**config.mk**
```make
export PLATFORM = asap7
export DESIGN_NAME = operand_loader_flat
export DESIGN_NICKNAME = d
export VERILOG_FILES = /design/src/rtl/operand_loader_if.sv /design/src/rtl/operand_loader.sv /design/src/flat_wrapper.sv
export SDC_FILE = /design/constraint.sdc
export NUM_CORES = 1
export LEC_CHECK = 0
export BUFFER_PORTS_ARGS = -buffer_cell BUFx2_ASAP7_75t_R
export CAP_MARGIN = 15
export CORE_MARGIN = 1
export CORE_UTILIZATION = 49
export CORNER = TC
export DETAILED_ROUTE_END_ITERATION = 8
export GPL_ROUTABILITY_DRIVEN = 0
export GPL_TIMING_DRIVEN = 0
export PLACE_DENSITY = 0.76
export SYNTH_ARGS = -nofsm -noshare
export SYNTH_HDL_FRONTEND = slang
export SYNTH_SLANG_ARGS = --single-unit
```
**constraint.sdc**
```tcl
# times in ps, capacitances in fF
create_clock -name clk -period 180 [get_ports clk]
set_input_delay 36 -clock clk [delete_from_list [all_inputs] [get_ports clk]]
set_output_delay 36 -clock clk [all_outputs]
set_load 5 [all_outputs]
```
**src/rtl/operand_loader_if.sv**
```systemverilog
// rtl/operand_loader_if.sv - operand loader button/switch inputs and operand outputs
interface operand_loader_if;
  logic       btn;
  logic       clr;
  logic [4:0] sw;
  logic [4:0] a;
  logic [4:0] b;
  logic       ready;
  logic [1:0] phase;

  modport master (
    output btn, clr, sw,
    input  a, b, ready, phase
  );

  modport slave (
    input  btn, clr, sw,
    output a, b, ready, phase
  );
endinterface

```
**src/rtl/operand_loader.sv**
```systemverilog
// rtl/operand_loader.sv - debounced push-button loader of two 5-bit subtractor operands
module operand_loader #(
  parameter int DEBOUNCE = 4
) (
  input logic             clk,
  input logic             rst,
  operand_loader_if.slave bus
);

  typedef enum logic [1:0] {
    LOAD_A = 2'b00,
    LOAD_B = 2'b01,
    SHOW   = 2'b10
  } state_t;

  localparam logic [7:0] CNT_LAST = 8'(DEBOUNCE - 1);

  logic       sync1;
  logic       btn_s;
  logic       btn_db;
  logic       btn_db_d;
  logic [7:0] cnt;
  logic       press;

  state_t     state, state_nx;
  logic [4:0] a_q, a_nx;
  logic [4:0] b_q, b_nx;
  logic       ready_q, ready_nx;

  // Two-flop synchronizer for the asynchronous button.
  always_ff @(posedge clk) begin
    if (rst) begin
      sync1 <= 1'b0;
      btn_s <= 1'b0;
    end else begin
      sync1 <= bus.btn;
      btn_s <= sync1;
    end
  end

  // Accept a level change only after DEBOUNCE consecutive differing cycles.
  always_ff @(posedge clk) begin
    if (rst) begin
      btn_db   <= 1'b0;
      btn_db_d <= 1'b0;
      cnt      <= 8'd0;
    end else begin
      btn_db_d <= btn_db;
      if (btn_s == btn_db) begin
        cnt <= 8'd0;
      end else if (cnt == CNT_LAST) begin
        btn_db <= btn_s;
        cnt    <= 8'd0;
      end else begin
        cnt <= cnt + 8'd1;
      end
    end
  end

  // One-cycle event on each accepted rising edge of the debounced level.
  assign press = btn_db & ~btn_db_d;

  // State and operand registers; every output comes straight from these.
  always_ff @(posedge clk) begin
    if (rst) begin
      state   <= LOAD_A;
      a_q     <= 5'd0;
      b_q     <= 5'd0;
      ready_q <= 1'b0;
    end else begin
      state   <= state_nx;
      a_q     <= a_nx;
      b_q     <= b_nx;
      ready_q <= ready_nx;
    end
  end

  // Next state and operand capture; clr wins over a coincident press.
  always_comb begin
    state_nx = state;
    a_nx     = a_q;
    b_nx     = b_q;
    ready_nx = ready_q;
    if (bus.clr) begin
      state_nx = LOAD_A;
      a_nx     = 5'd0;
      b_nx     = 5'd0;
      ready_nx = 1'b0;
    end else if (press) begin
      case (state)
        LOAD_A: begin
          a_nx     = bus.sw;
          state_nx = LOAD_B;
          ready_nx = 1'b0;
        end
        LOAD_B: begin
          b_nx     = bus.sw;
          state_nx = SHOW;
          ready_nx = 1'b1;
        end
        SHOW: begin
          state_nx = LOAD_A;
          ready_nx = 1'b0;
        end
        default: begin
          state_nx = LOAD_A;
          ready_nx = 1'b0;
        end
      endcase
    end
  end

  assign bus.a     = a_q;
  assign bus.b     = b_q;
  assign bus.ready = ready_q;
  assign bus.phase = state;

endmodule

```
**src/flat_wrapper.sv**
```systemverilog
// flat-port wrapper written by rule: the top's interface ports become plain ports
module operand_loader_flat 
#(
  parameter int DEBOUNCE = 4
)
  (clk, rst, bus_btn, bus_clr, bus_sw, bus_a, bus_b, bus_ready, bus_phase);
  operand_loader_if bus_i ();
  input logic clk;
  input logic rst;
  input wire logic [$bits(bus_i.btn)-1:0] bus_btn;
  input wire logic [$bits(bus_i.clr)-1:0] bus_clr;
  input wire logic [$bits(bus_i.sw)-1:0] bus_sw;
  output wire logic [$bits(bus_i.a)-1:0] bus_a;
  output wire logic [$bits(bus_i.b)-1:0] bus_b;
  output wire logic [$bits(bus_i.ready)-1:0] bus_ready;
  output wire logic [$bits(bus_i.phase)-1:0] bus_phase;
  assign bus_i.btn = bus_btn;
  assign bus_i.clr = bus_clr;
  assign bus_i.sw = bus_sw;
  assign bus_a = bus_i.a;
  assign bus_b = bus_i.b;
  assign bus_ready = bus_i.ready;
  assign bus_phase = bus_i.phase;
  operand_loader #(.DEBOUNCE(DEBOUNCE)) u_core (.clk(clk), .rst(rst), .bus(bus_i));
endmodule
```
==> results.md, run 1 <==
* Max-slew violations at 0
* Clock buffer depth at 2
* Antenna diode count at 0
* Critical path class: flip-flop to flip-flop
* Synth top cells by count: DFFHQNx1 (24), INVx1 (18), AND4x1 (7), AOI211x1 (6), OR5x1 (6)
* Seq/Total Area, Yosys at 0.455
* Core area at 30.0 sq um
* Internal at 0.181 mW
* R2R Path End: u_core.cnt[5]
* VDD IR max at 6.19 mV
* Worst-Margin Slew at 42.0 ps
* Site Rows at 20
* DIE AREA at about 58 sq um
* Mapped cell area at between 15 and 20 sq um
* Setup ws final at -25.7 ps
* Worst hold endpoint: u_core.btn_db_d
* Period utilization at 1.14
* Residual DRC at 0
* Vias in the first global route at ~1.1k
* Number of DRC markers in iteration 0 at 42
* Global route total overflow at 0
* Leading area contributor after synthesis: DFFHQNx1
* Layout area overhead at 38.2%
* Final #Nets at 170
* Initial core utilization at 0.512
* Leakage at 23.7 nW
* Status: finished with violations
* Switching pwr at between 0.05 and 0.06 mW
* Yosys warns at 1
* R2R setup slack at -26 ps
* Drt total wl at around 280 um
* Largest net degree at the start of global routing at 13
* Critical Path RT at 220 ps
* Most common flop cell mapped by yosys: DFFHQNx1
* CTS Root Cell: BUFx2
* Startpoint types: flip-flop
* Via count at ~1.2k
* Dominant cells by area after synthesis: DFFHQNx1 (46%), AOI211x1 (6.8%), INVx1 (5.1%), AND4x1 (4.6%), OR5x1 (4.6%)
* First-pass DRT Iterations at 2
* Seq cells post-synth at 24
* Syn Nets at 120
* Via density at between 5 and 6
* Seq. cell area at 7.01 sq um
* Reg-to-Reg Start: u_core.cnt[2]
* Final hold vios at 0
* Port Buf Inserts at 20
* Fill cells at 144
* Htree depth at 1
* Hold slack at 14.8 ps
* Mapped Cells at 111
* Num Clock Sinks at 24
* CTS tree: done
* Combined area of the multi-input logic cells at 7.12 sq um
* Final ANT Viol Nets at 0
* PD cells at 10900 nW/um^2
* Hold Path Depth at 3
* DPL Wire Length at 192 um
* Mapped Avg Cell Area at 0.138 sq um
* Fraction of layout cells with a size suffix above 1 at 0.503
* GRT Util Overall at 0.0595
* Clk slew on worst S/H paths at 38 ps
* Failing checks: setup timing
* Later-pin clock latency in the skew report at 48 ps
* Die width at 7.60 um
* Min cycle time layout at 206 ps
* Clock network power share at 0.267
* Post-layout util at 0.707
* Sequential Power Share at 0.681
* WL per Instance at 1.42 um
* Unique masters post-synth at 26
* Num CTS Buffers at 3
* RSZ-0062 raised after global routing: true
* Hold Path Class: input pin to flip-flop
* Worst EP arrival at 245 ps
* Fmax at a little under 5000 MHz
* Cell with the most instances after synthesis: DFFHQNx1
* Chip Height at 7.60 um
* Ports at 22
* Sw Share at 0.219
* Clk_skew at 4.18 ps
* Hold Startpoint: rst
* Critical Path End Type: flip-flop
* Worst R2R Path Depth at 3
* Max Cap Violations at 0
* First-pass GRT wire length at around 460 um
* Slew Limit Headroom at 0.869
* CP max FO at 5
* Combinational Power Share at 0.052
* Async set-reset flop share out of synthesis at 0
* Final setup viols at 27
* Post-synth top area share at 0.455
[metal layers]
metal,track usage,routed length [um],up-vias
M4,0.0185,30,12
M5,0.0160,7,0
M7,0,0,-
M3,0.123,134,71
M2,0.132,110,614
M1,-,-,490
M6,0,0,0
[worst max path at each step]
stage	startpoint	slack, ps	to
floorplan	u_core.cnt[0]	-26	u_core.cnt[5]
global placement	u_core.cnt[1]	-32	u_core.cnt[5]
detailed placement	u_core.cnt[1]	-32	u_core.cnt[5]
CTS	u_core.cnt[2]	-29	u_core.cnt[5]
global route	u_core.bus.ready	-31	bus_phase[1]
finish	u_core.cnt[2]	-26	u_core.cnt[5]
[placed cells by master (no fill, tap or decap), types with 3 or more instances in the layout]
master / netlist / layout
AOI211x1: 6 / 6
NOR2x1: 4 / 3
AND5x1: 5 / 5
AND2x2: 4 / 3
AND4x1: 7 / 5
BUFx3: 2 / 32
DFFHQNx1: 24 / 23
OR3x1: 4 / 4
OAI21x1: 3 / 3
XOR2x2: 3 / 3
BUFx6f: 1 / 6
INVx1: 18 / 16
OR5x1: 6 / 6
OA211x2: 5 / 5
BUFx2: 4 / 16
AND4x2: 1 / 3
[critical path, cell delays in order (launching register included)]
cell and delay (ps):
DFFHQNx1 71, OR5x1 63, XOR2x2 39, AND3x1 24
[power by group through the flow]
| stage | Sequential, mW | Combinational (mW) | Clock, mW |
|---|---|---|---|
| final | 0.157 | 0.0121 | 0.0617 |
| after global routing | 0.157 | 0.0126 | 0.0679 |
| after CTS | 0.157 | 0.0112 | 0.0625 |
| after detailed placement | 0.165 | 0.0104 | 0 |
| after global placement | 0.165 | 0.0104 | 0 |
| after floorplan | 0.165 | 0.00651 | 0 |
[cell type report]
type                            count  share of cell area
Sequential cell                    24               0.330
Buffer                              7              0.0377
Multi-Input combinational cell     60               0.335
Clock buffer                        3              0.0103
Tap cell                           40              0.0549
Inverter                           20              0.0467
Timing Repair Buffer               45               0.185
[flip-flops by register name, indices dropped and copies added (netlist names)]
register	cells
u_core.cnt	8
u_core.bus.ready	1
u_core.bus.phase	1
u_core.btn_db_d	1
u_core.bus.b	5
u_core.btn_s	1
u_core.bus.a	5
u_core.sync1	1
u_core.btn_db	1
[cells by family (layout without fill, tap and decap cells)]
logic type                after synthesis  count (layout)  share of synthesized area
and+or+nand+nor                        39              39                      0.258
AOI/OAI and AO/OA                      18              18                      0.156
DFF                                    24              24                      0.455
buffers and inverters                  27              75                     0.0996
xor gates and xnor gates                3               3                     0.0313
[through the flow]
step / std cells / worst slack [ps] / setup TNS [ps] / instance area (sq um) / power [mW]
6_report: 199 / -25.7 / -254 / 21.2 / 0.231
5_1_grt: 199 / -31.0 / -427 / 21.2 / 0.238
4_1_cts: 190 / -29.0 / -243 / 20.3 / 0.231
3_5_place_dp: 171 / -31.7 / -236 / 18.1 / 0.175
3_3_place_gp: 171 / -32.1 / -221 / 18.1 / 0.175
2_1_floorplan: 111 / -26.3 / -155 / 15.5 / 0.171
[repair_timing]
action / 4_1_cts / 5_1_grt
hold buffers: 1 / 1
pin swaps: 5 / 8
setup buffers: 14 / 8
endpoints found under the hold margin: 1 / 3
resized for setup: 22 / 5
gates cloned: 1 / 0
endpoints found under the setup margin: 31 / 31
No activity file was read; power rests on OpenSTA's default activity.
==> run 2, diff against run 1 <==
- CORE_ASPECT_RATIO: not set -> 1.25
- MAX_ROUTING_LAYER: not set -> M5
==> results.md, run 2 (synthesis results as in run 1) <==
* Status: finished with violations
* Failing checks: setup timing
* Final #Nets at 177 (+4.1%)
* Leakage at 25.3 nW (+6.7%)
* Worst EP arrival at 244 ps (about the same)
* GRT Util Overall at 0.0842 (+0.0247)
* Startpoint types: flip-flop
* Num Clock Sinks at 24 (unchanged)
* Site Rows at 22 (+10%)
* Residual DRC at 0 (unchanged)
* Most frequent cells in the layout: BUFx3 (37), DFFHQNx1 (23), BUFx2 (17)
* Htree depth at 1 (unchanged)
* Worst R2R Path Depth at 4 (+1)
* Max Cap Violations at 0 (unchanged)
* Worst-path cell chain: BUFx6f > OR5x1 > XOR2x2 > AND3x1
* R2R setup slack at -26 ps (about the same)
* Die width at 7.01 um (-7.8%)
* DPL Wire Length at 201 um (+5.1%)
* Total Power at 0.232 mW (+0.29%)
* Period utilization at 1.14 (about the same)
* Antenna diode count at 0 (unchanged)
* Worst Setup SP: u_core.cnt[0]
* Final setup viols at 27 (unchanged)
* Commonest non-fill, non-tap cell in the layout: BUFx3
* Final hold vios at 0 (unchanged)
* DIE AREA at 57.9 sq um (+0.22%)
* Via density at 5.66 (-5.2%)
* Drt total wl at 304 um (+7.4%)
* First-pass DRT Iterations at 2 (unchanged)
* CP peak stage delay at 59 ps (-12 ps)
* Pre-CTS setup slack at -32.6 ps (-0.905 ps)
* Crit path max-delay family: simple AND/OR/NAND/NOR gates
* Chip Height at 8.26 um (+8.7%)
* Clk_skew at 5.47 ps (+1.29 ps)
* Hold Path Class: input pin to flip-flop
* Min cycle time layout at 206 ps (-0.00180 ps)
* Buf/Inv on CP at 1 (+1)
* Fraction of layout cells with a size suffix above 1 at 0.518 (+0.0149)
* Clock buffer depth at 2 (unchanged)
* Ports at 22 (unchanged)
* Initial core utilization at 0.521 (+0.00910)
* RSZ-0062 raised after global routing: true
* Clk slew on worst S/H paths at 39 ps (about the same)
* Cell depth of the worst setup path at 4 (+1)
* Post-placement cell count at 175 (+2.3%)
* Critical Path RT at 219 ps (about the same)
* Fmax at 4860 MHz (about the same)
* Layout area overhead at 43.4%
* Vias in the first global route at 1168 (+7.0%)
* R2R Path End: u_core.cnt[5]
* VDD IR max at 5.70 mV (-7.9%)
* Non-Filler Instances at 210 (+5.5%)
* Later-pin clock latency in the skew report at 48 ps (about the same)
* Largest register FFs at 8 (unchanged)
* Port Buf Inserts at 20 (unchanged)
* WL per Instance at 1.45 um (+1.8%)
* Slew Limit Headroom at 0.868 (about the same)
* Slowest CP cell: DFFHQNx1
* Reg-to-Reg Start: u_core.cnt[0]
* Final ANT Viol Nets at 0 (unchanged)
* PD cells at 10500 nW/um^2 (-3.3%)
* First-pass GRT wire length at 494 um (+8.1%)
* CTS tree: done
* Setup ws final at -25.6 ps (+0.00180 ps)
* Global route total overflow at 0 (unchanged)
* Num CTS Buffers at 3 (unchanged)
* CP max FO at 5 (unchanged)
* Via count at 1188 (+0.084%)
* Critical Path End Type: flip-flop
* Worst-Margin Slew at 42.2 ps (+0.264 ps)
* Largest net degree at the start of global routing at 13 (unchanged)
* Fill cells at 139 (-3.5%)
* Critical path class: flip-flop to flip-flop
* Max-slew violations at 0 (unchanged)
* Reg with most FFs: u_core.cnt
* Core area at 29.5 sq um (-1.7%)
* Number of DRC markers in iteration 0 at 45 (+7.1%)
* CTS Root Cell: BUFx2
* CP endpoint: u_core.cnt[5]
==> run 2: how the worst min path moves through the flow <==
stage	from	to	cells past startpoint
2_1_floorplan	bus_btn	u_core.sync1	1
3_3_place_gp	u_core.sync1	u_core.btn_s	1
3_5_place_dp	u_core.sync1	u_core.btn_s	1
4_1_cts	rst	u_core.btn_db_d	2
5_1_grt	bus_btn	u_core.sync1	3
6_report	bus_btn	u_core.sync1	3
==> run 2: timing repair <==
| item | in CTS | in global routing |
|---|---|---|
| setup endpoints to repair | 32 | 33 |
| gates cloned | 1 | 0 |
| pin swaps | 11 | 3 |
| hold buffers | 1 | 1 |
| setup buffers | 20 | 9 |
| resized for setup | 29 | 0 |
| hold endpoints to repair | 1 | 2 |
==> run 2: worst reg2reg max path: stages (launching register included) <==
cell      delay [ps]
DFFHQNx1          59
BUFx6f            24
OR5x1             50
XOR2x2            39
AND3x1            25
==> run 2: final cells by class <==
type	instances	area [sq um]	area share
plain buffers	7	0.744	0.0338
clock buffers	3	0.219	0.00993
inverters	20	0.991	0.0450
multi-input cells	60	7.10	0.322
flip-flops and latches	24	7.01	0.318
well taps	44	1.28	0.0582
repair buffers	52	4.68	0.212
==> run 2: through the flow <==
step                      instance area [sq um]  setup TNS [ps]  hold WS, ps  utilization
final                                      22.0            -270         15.6        0.747
after global placement                     18.2            -217         49.5        0.618
after floorplan                            15.5            -155         42.0            -
after global routing                       22.0            -421         14.0        0.747
after detailed placement                   18.2            -261         49.6        0.618
after CTS                                  21.2            -256        0.710        0.717
==> run 2: metal layers <==
layer / vias to the layer above / track usage / routed length [um]
M1: 504 / - / -
M2: 625 / 0.129 / 107
M3: 52 / 0.146 / 168
M4: 7 / 0.0201 / 24
M5: 0 / 0.0168 / 4
M6: 0 / - / 0
M7: - / - / 0
==> run 2: report_power, final <==
part / internal [mW] / total [mW] / switching, mW
logic: 0.00690 / 0.0131 / 0.00617
registers: 0.157 / 0.157 / 0.000467
clock network: 0.0175 / 0.0613 / 0.0438
total: 0.181 / 0.232 / 0.0504
==> run 3, diff against run 2 <==
- MAX_ROUTING_LAYER: M5 -> not set
==> results.md, run 3 (synthesis results as in run 1) <==
* Combinational Power Share at 0.057 (about the same)
* Largest net degree at the start of global routing at 13 (unchanged)
* Num CTS Buffers at 3 (unchanged)
* Hold Path Class: input pin to flip-flop
* Worst R2R Path Depth at 4 (unchanged)
* Worst Setup SP: u_core.cnt[0]
* Grt M2 use at 0.131 (+0.00195)
* Site Rows at 22 (unchanged)
* Sequential Power Share at 0.681 (+0.002)
* WL M2 at 106 um (-0.93%)
* Clock buffer depth at 2 (unchanged)
* Chip Height at 8.26 um (unchanged)
* Hold Path Depth at 3 (unchanged)
* Later-pin clock latency in the skew report at 49 ps (about the same)
* WL per Instance at 1.44 um (-0.33%)
* Hold slack at 16.3 ps (+0.690 ps)
* Status: finished with violations
* CP max FO at 5 (unchanged)
* Max-slew violations at 0 (unchanged)
* Leakage at 25.3 nW (unchanged)
* Final hold vios at 0 (unchanged)
* Grt M4 use at 0.0201 (unchanged)
* Fraction of layout cells with a size suffix above 1 at 0.518 (unchanged)
* Clk slew on worst S/H paths at 39 ps (about the same)
* Fmax at 4880 MHz (+0.32%)
* Sw Share at 0.215 (-0.00231)
* RSZ-0062 raised after global routing: true
* Num Clock Sinks at 24 (unchanged)
* Residual DRC at 0 (unchanged)
* First-pass DRT Iterations at 2 (unchanged)
* Core area at 29.5 sq um (unchanged)
* Port Buf Inserts at 20 (unchanged)
* Number of DRC markers in iteration 0 at 49 (+8.9%)
* Most frequent cells in the layout: BUFx3 (37), DFFHQNx1 (23), BUFx2 (17)
* Period utilization at 1.14 (-0.00368)
* Max Cap Violations at 0 (unchanged)
* Htree depth at 1 (unchanged)
* CTS Root Cell: BUFx2
* Worst-Margin Slew at 42.0 ps (-0.240 ps)
* GRT Util Overall at 0.0650 (-0.0193)
* Via density at 5.73 (+1.3%)
* First-pass GRT wire length at 495 um (+0.20%)
* Drt total wl at 303 um (-0.33%)
* Via count at 1203 (+1.3%)
* Antenna diode count at 0 (unchanged)
* Critical Path End Type: flip-flop
* Switching pwr at 0.0498 mW (-1.4%)
* Final setup viols at 29 (+7.4%)
* M3 usage at 0.145 (-0.00109)
* Global route total overflow at 0 (unchanged)
* Reg-to-Reg Start: u_core.cnt[0]
* Clk_skew at 5.74 ps (+0.271 ps)
* Hold Startpoint: bus_btn
* VDD IR max at 5.64 mV (-1.1%)
* Final ANT Viol Nets at 0 (unchanged)
* M4 wire length at 24 um (unchanged)
* Setup ws final at -25.0 ps (+0.662 ps)
* Startpoint types: flip-flop
* GR peak layer: M3
* Largest register FFs at 8 (unchanged)
* PD cells at 10500 nW/um^2 (-0.30%)
* Internal at 0.181 mW (about the same)
* Die width at 7.01 um (unchanged)
* Setup TNS at -254 ps (+15.6 ps)
* Final #Nets at 177 (unchanged)
* Ports at 22 (unchanged)
* Slew Limit Headroom at 0.869 (about the same)
* Clock network power share at 0.262 (-0.003)
* Vias in the first global route at 1164 (-0.34%)
* DIE AREA at 57.9 sq um (unchanged)
* Worst EP arrival at 244 ps (about the same)
* DPL Wire Length at 201 um (unchanged)
* Initial core utilization at 0.521 (unchanged)
* Critical Path RT at 219 ps (about the same)
* Routed wl M3 at 166 um (-1.2%)
* Failing checks: setup timing
* Layout area overhead at 43.4% (unchanged)
* Commonest non-fill, non-tap cell in the layout: BUFx3
* CTS tree: done
* Post-layout util at 0.747 (unchanged)
* Reg with most FFs: u_core.cnt
* Min cycle time layout at 205 ps (-0.662 ps)
* Critical path class: flip-flop to flip-flop
## run 3: cell counts in the layout (fill, tap and decap cells not counted)
Identical to the previous run, type by type.
## run 3: power groups by stage
stage / clock (mW) / combinational (mW) / sequential, mW
CTS: 0.0624 / 0.0126 / 0.157
floorplan: 0 / 0.00651 / 0.165
finish: 0.0606 / 0.0131 / 0.157
detailed placement: 0 / 0.0103 / 0.165
global placement: 0 / 0.0103 / 0.165
global route: 0.0658 / 0.0136 / 0.157
## run 3: through the flow
| step | power, mW | cells | worst slack, ps | cell area, sq um |
|---|---|---|---|---|
| after global routing | 0.237 | 210 | -29.4 | 22.0 |
| after CTS | 0.232 | 200 | -25.3 | 21.2 |
| after floorplan | 0.171 | 111 | -26.3 | 15.5 |
| after detailed placement | 0.175 | 175 | -32.6 | 18.2 |
| after global placement | 0.175 | 175 | -31.7 | 18.2 |
| final | 0.231 | 210 | -25.0 | 22.0 |
## run 3: cell type report
cell class | instances | area [sq um]
Tap cell | 44 | 1.28
Fill cell | 139 | 7.48
Multi-Input combinational cell | 60 | 7.10
Buffer | 7 | 0.744
Clock buffer | 3 | 0.219
Sequential cell | 24 | 7.01
Timing Repair Buffer | 52 | 4.68
Inverter | 20 | 0.991
## run 3: path summary, 6_finish.rpt
check | to | slack (ps)
setup / recovery | u_core.cnt[5] | -25
hold / removal | u_core.sync1 | 16
setup reg to reg | u_core.cnt[5] | -25
hold reg to reg | u_core.btn_s | 48
## run 3: layer usage
layer | vias up | share of wire
M1 | 504 | -
M2 | 632 | 0.35
M3 | 60 | 0.55
M4 | 7 | 0.079
M5 | 0 | 0.017
M6 | 0 | 0
M7 | - | 0
## run 3: what timing repair did
action                                 4_1_cts  5_1_grt
setup endpoints to repair                   32       33
hold buffers                                 1        1
cloned                                       1        0
pin swaps                                   11        3
resized for setup                           29        0
endpoints found under the hold margin        1        2
setup buffers                               20        9
## run 3: worst max-delay path, stage by stage, from the launching register on
cell and delay [ps]:
DFFHQNx1 59, BUFx6f 24, OR5x1 49, XOR2x2 39
AND3x1 25
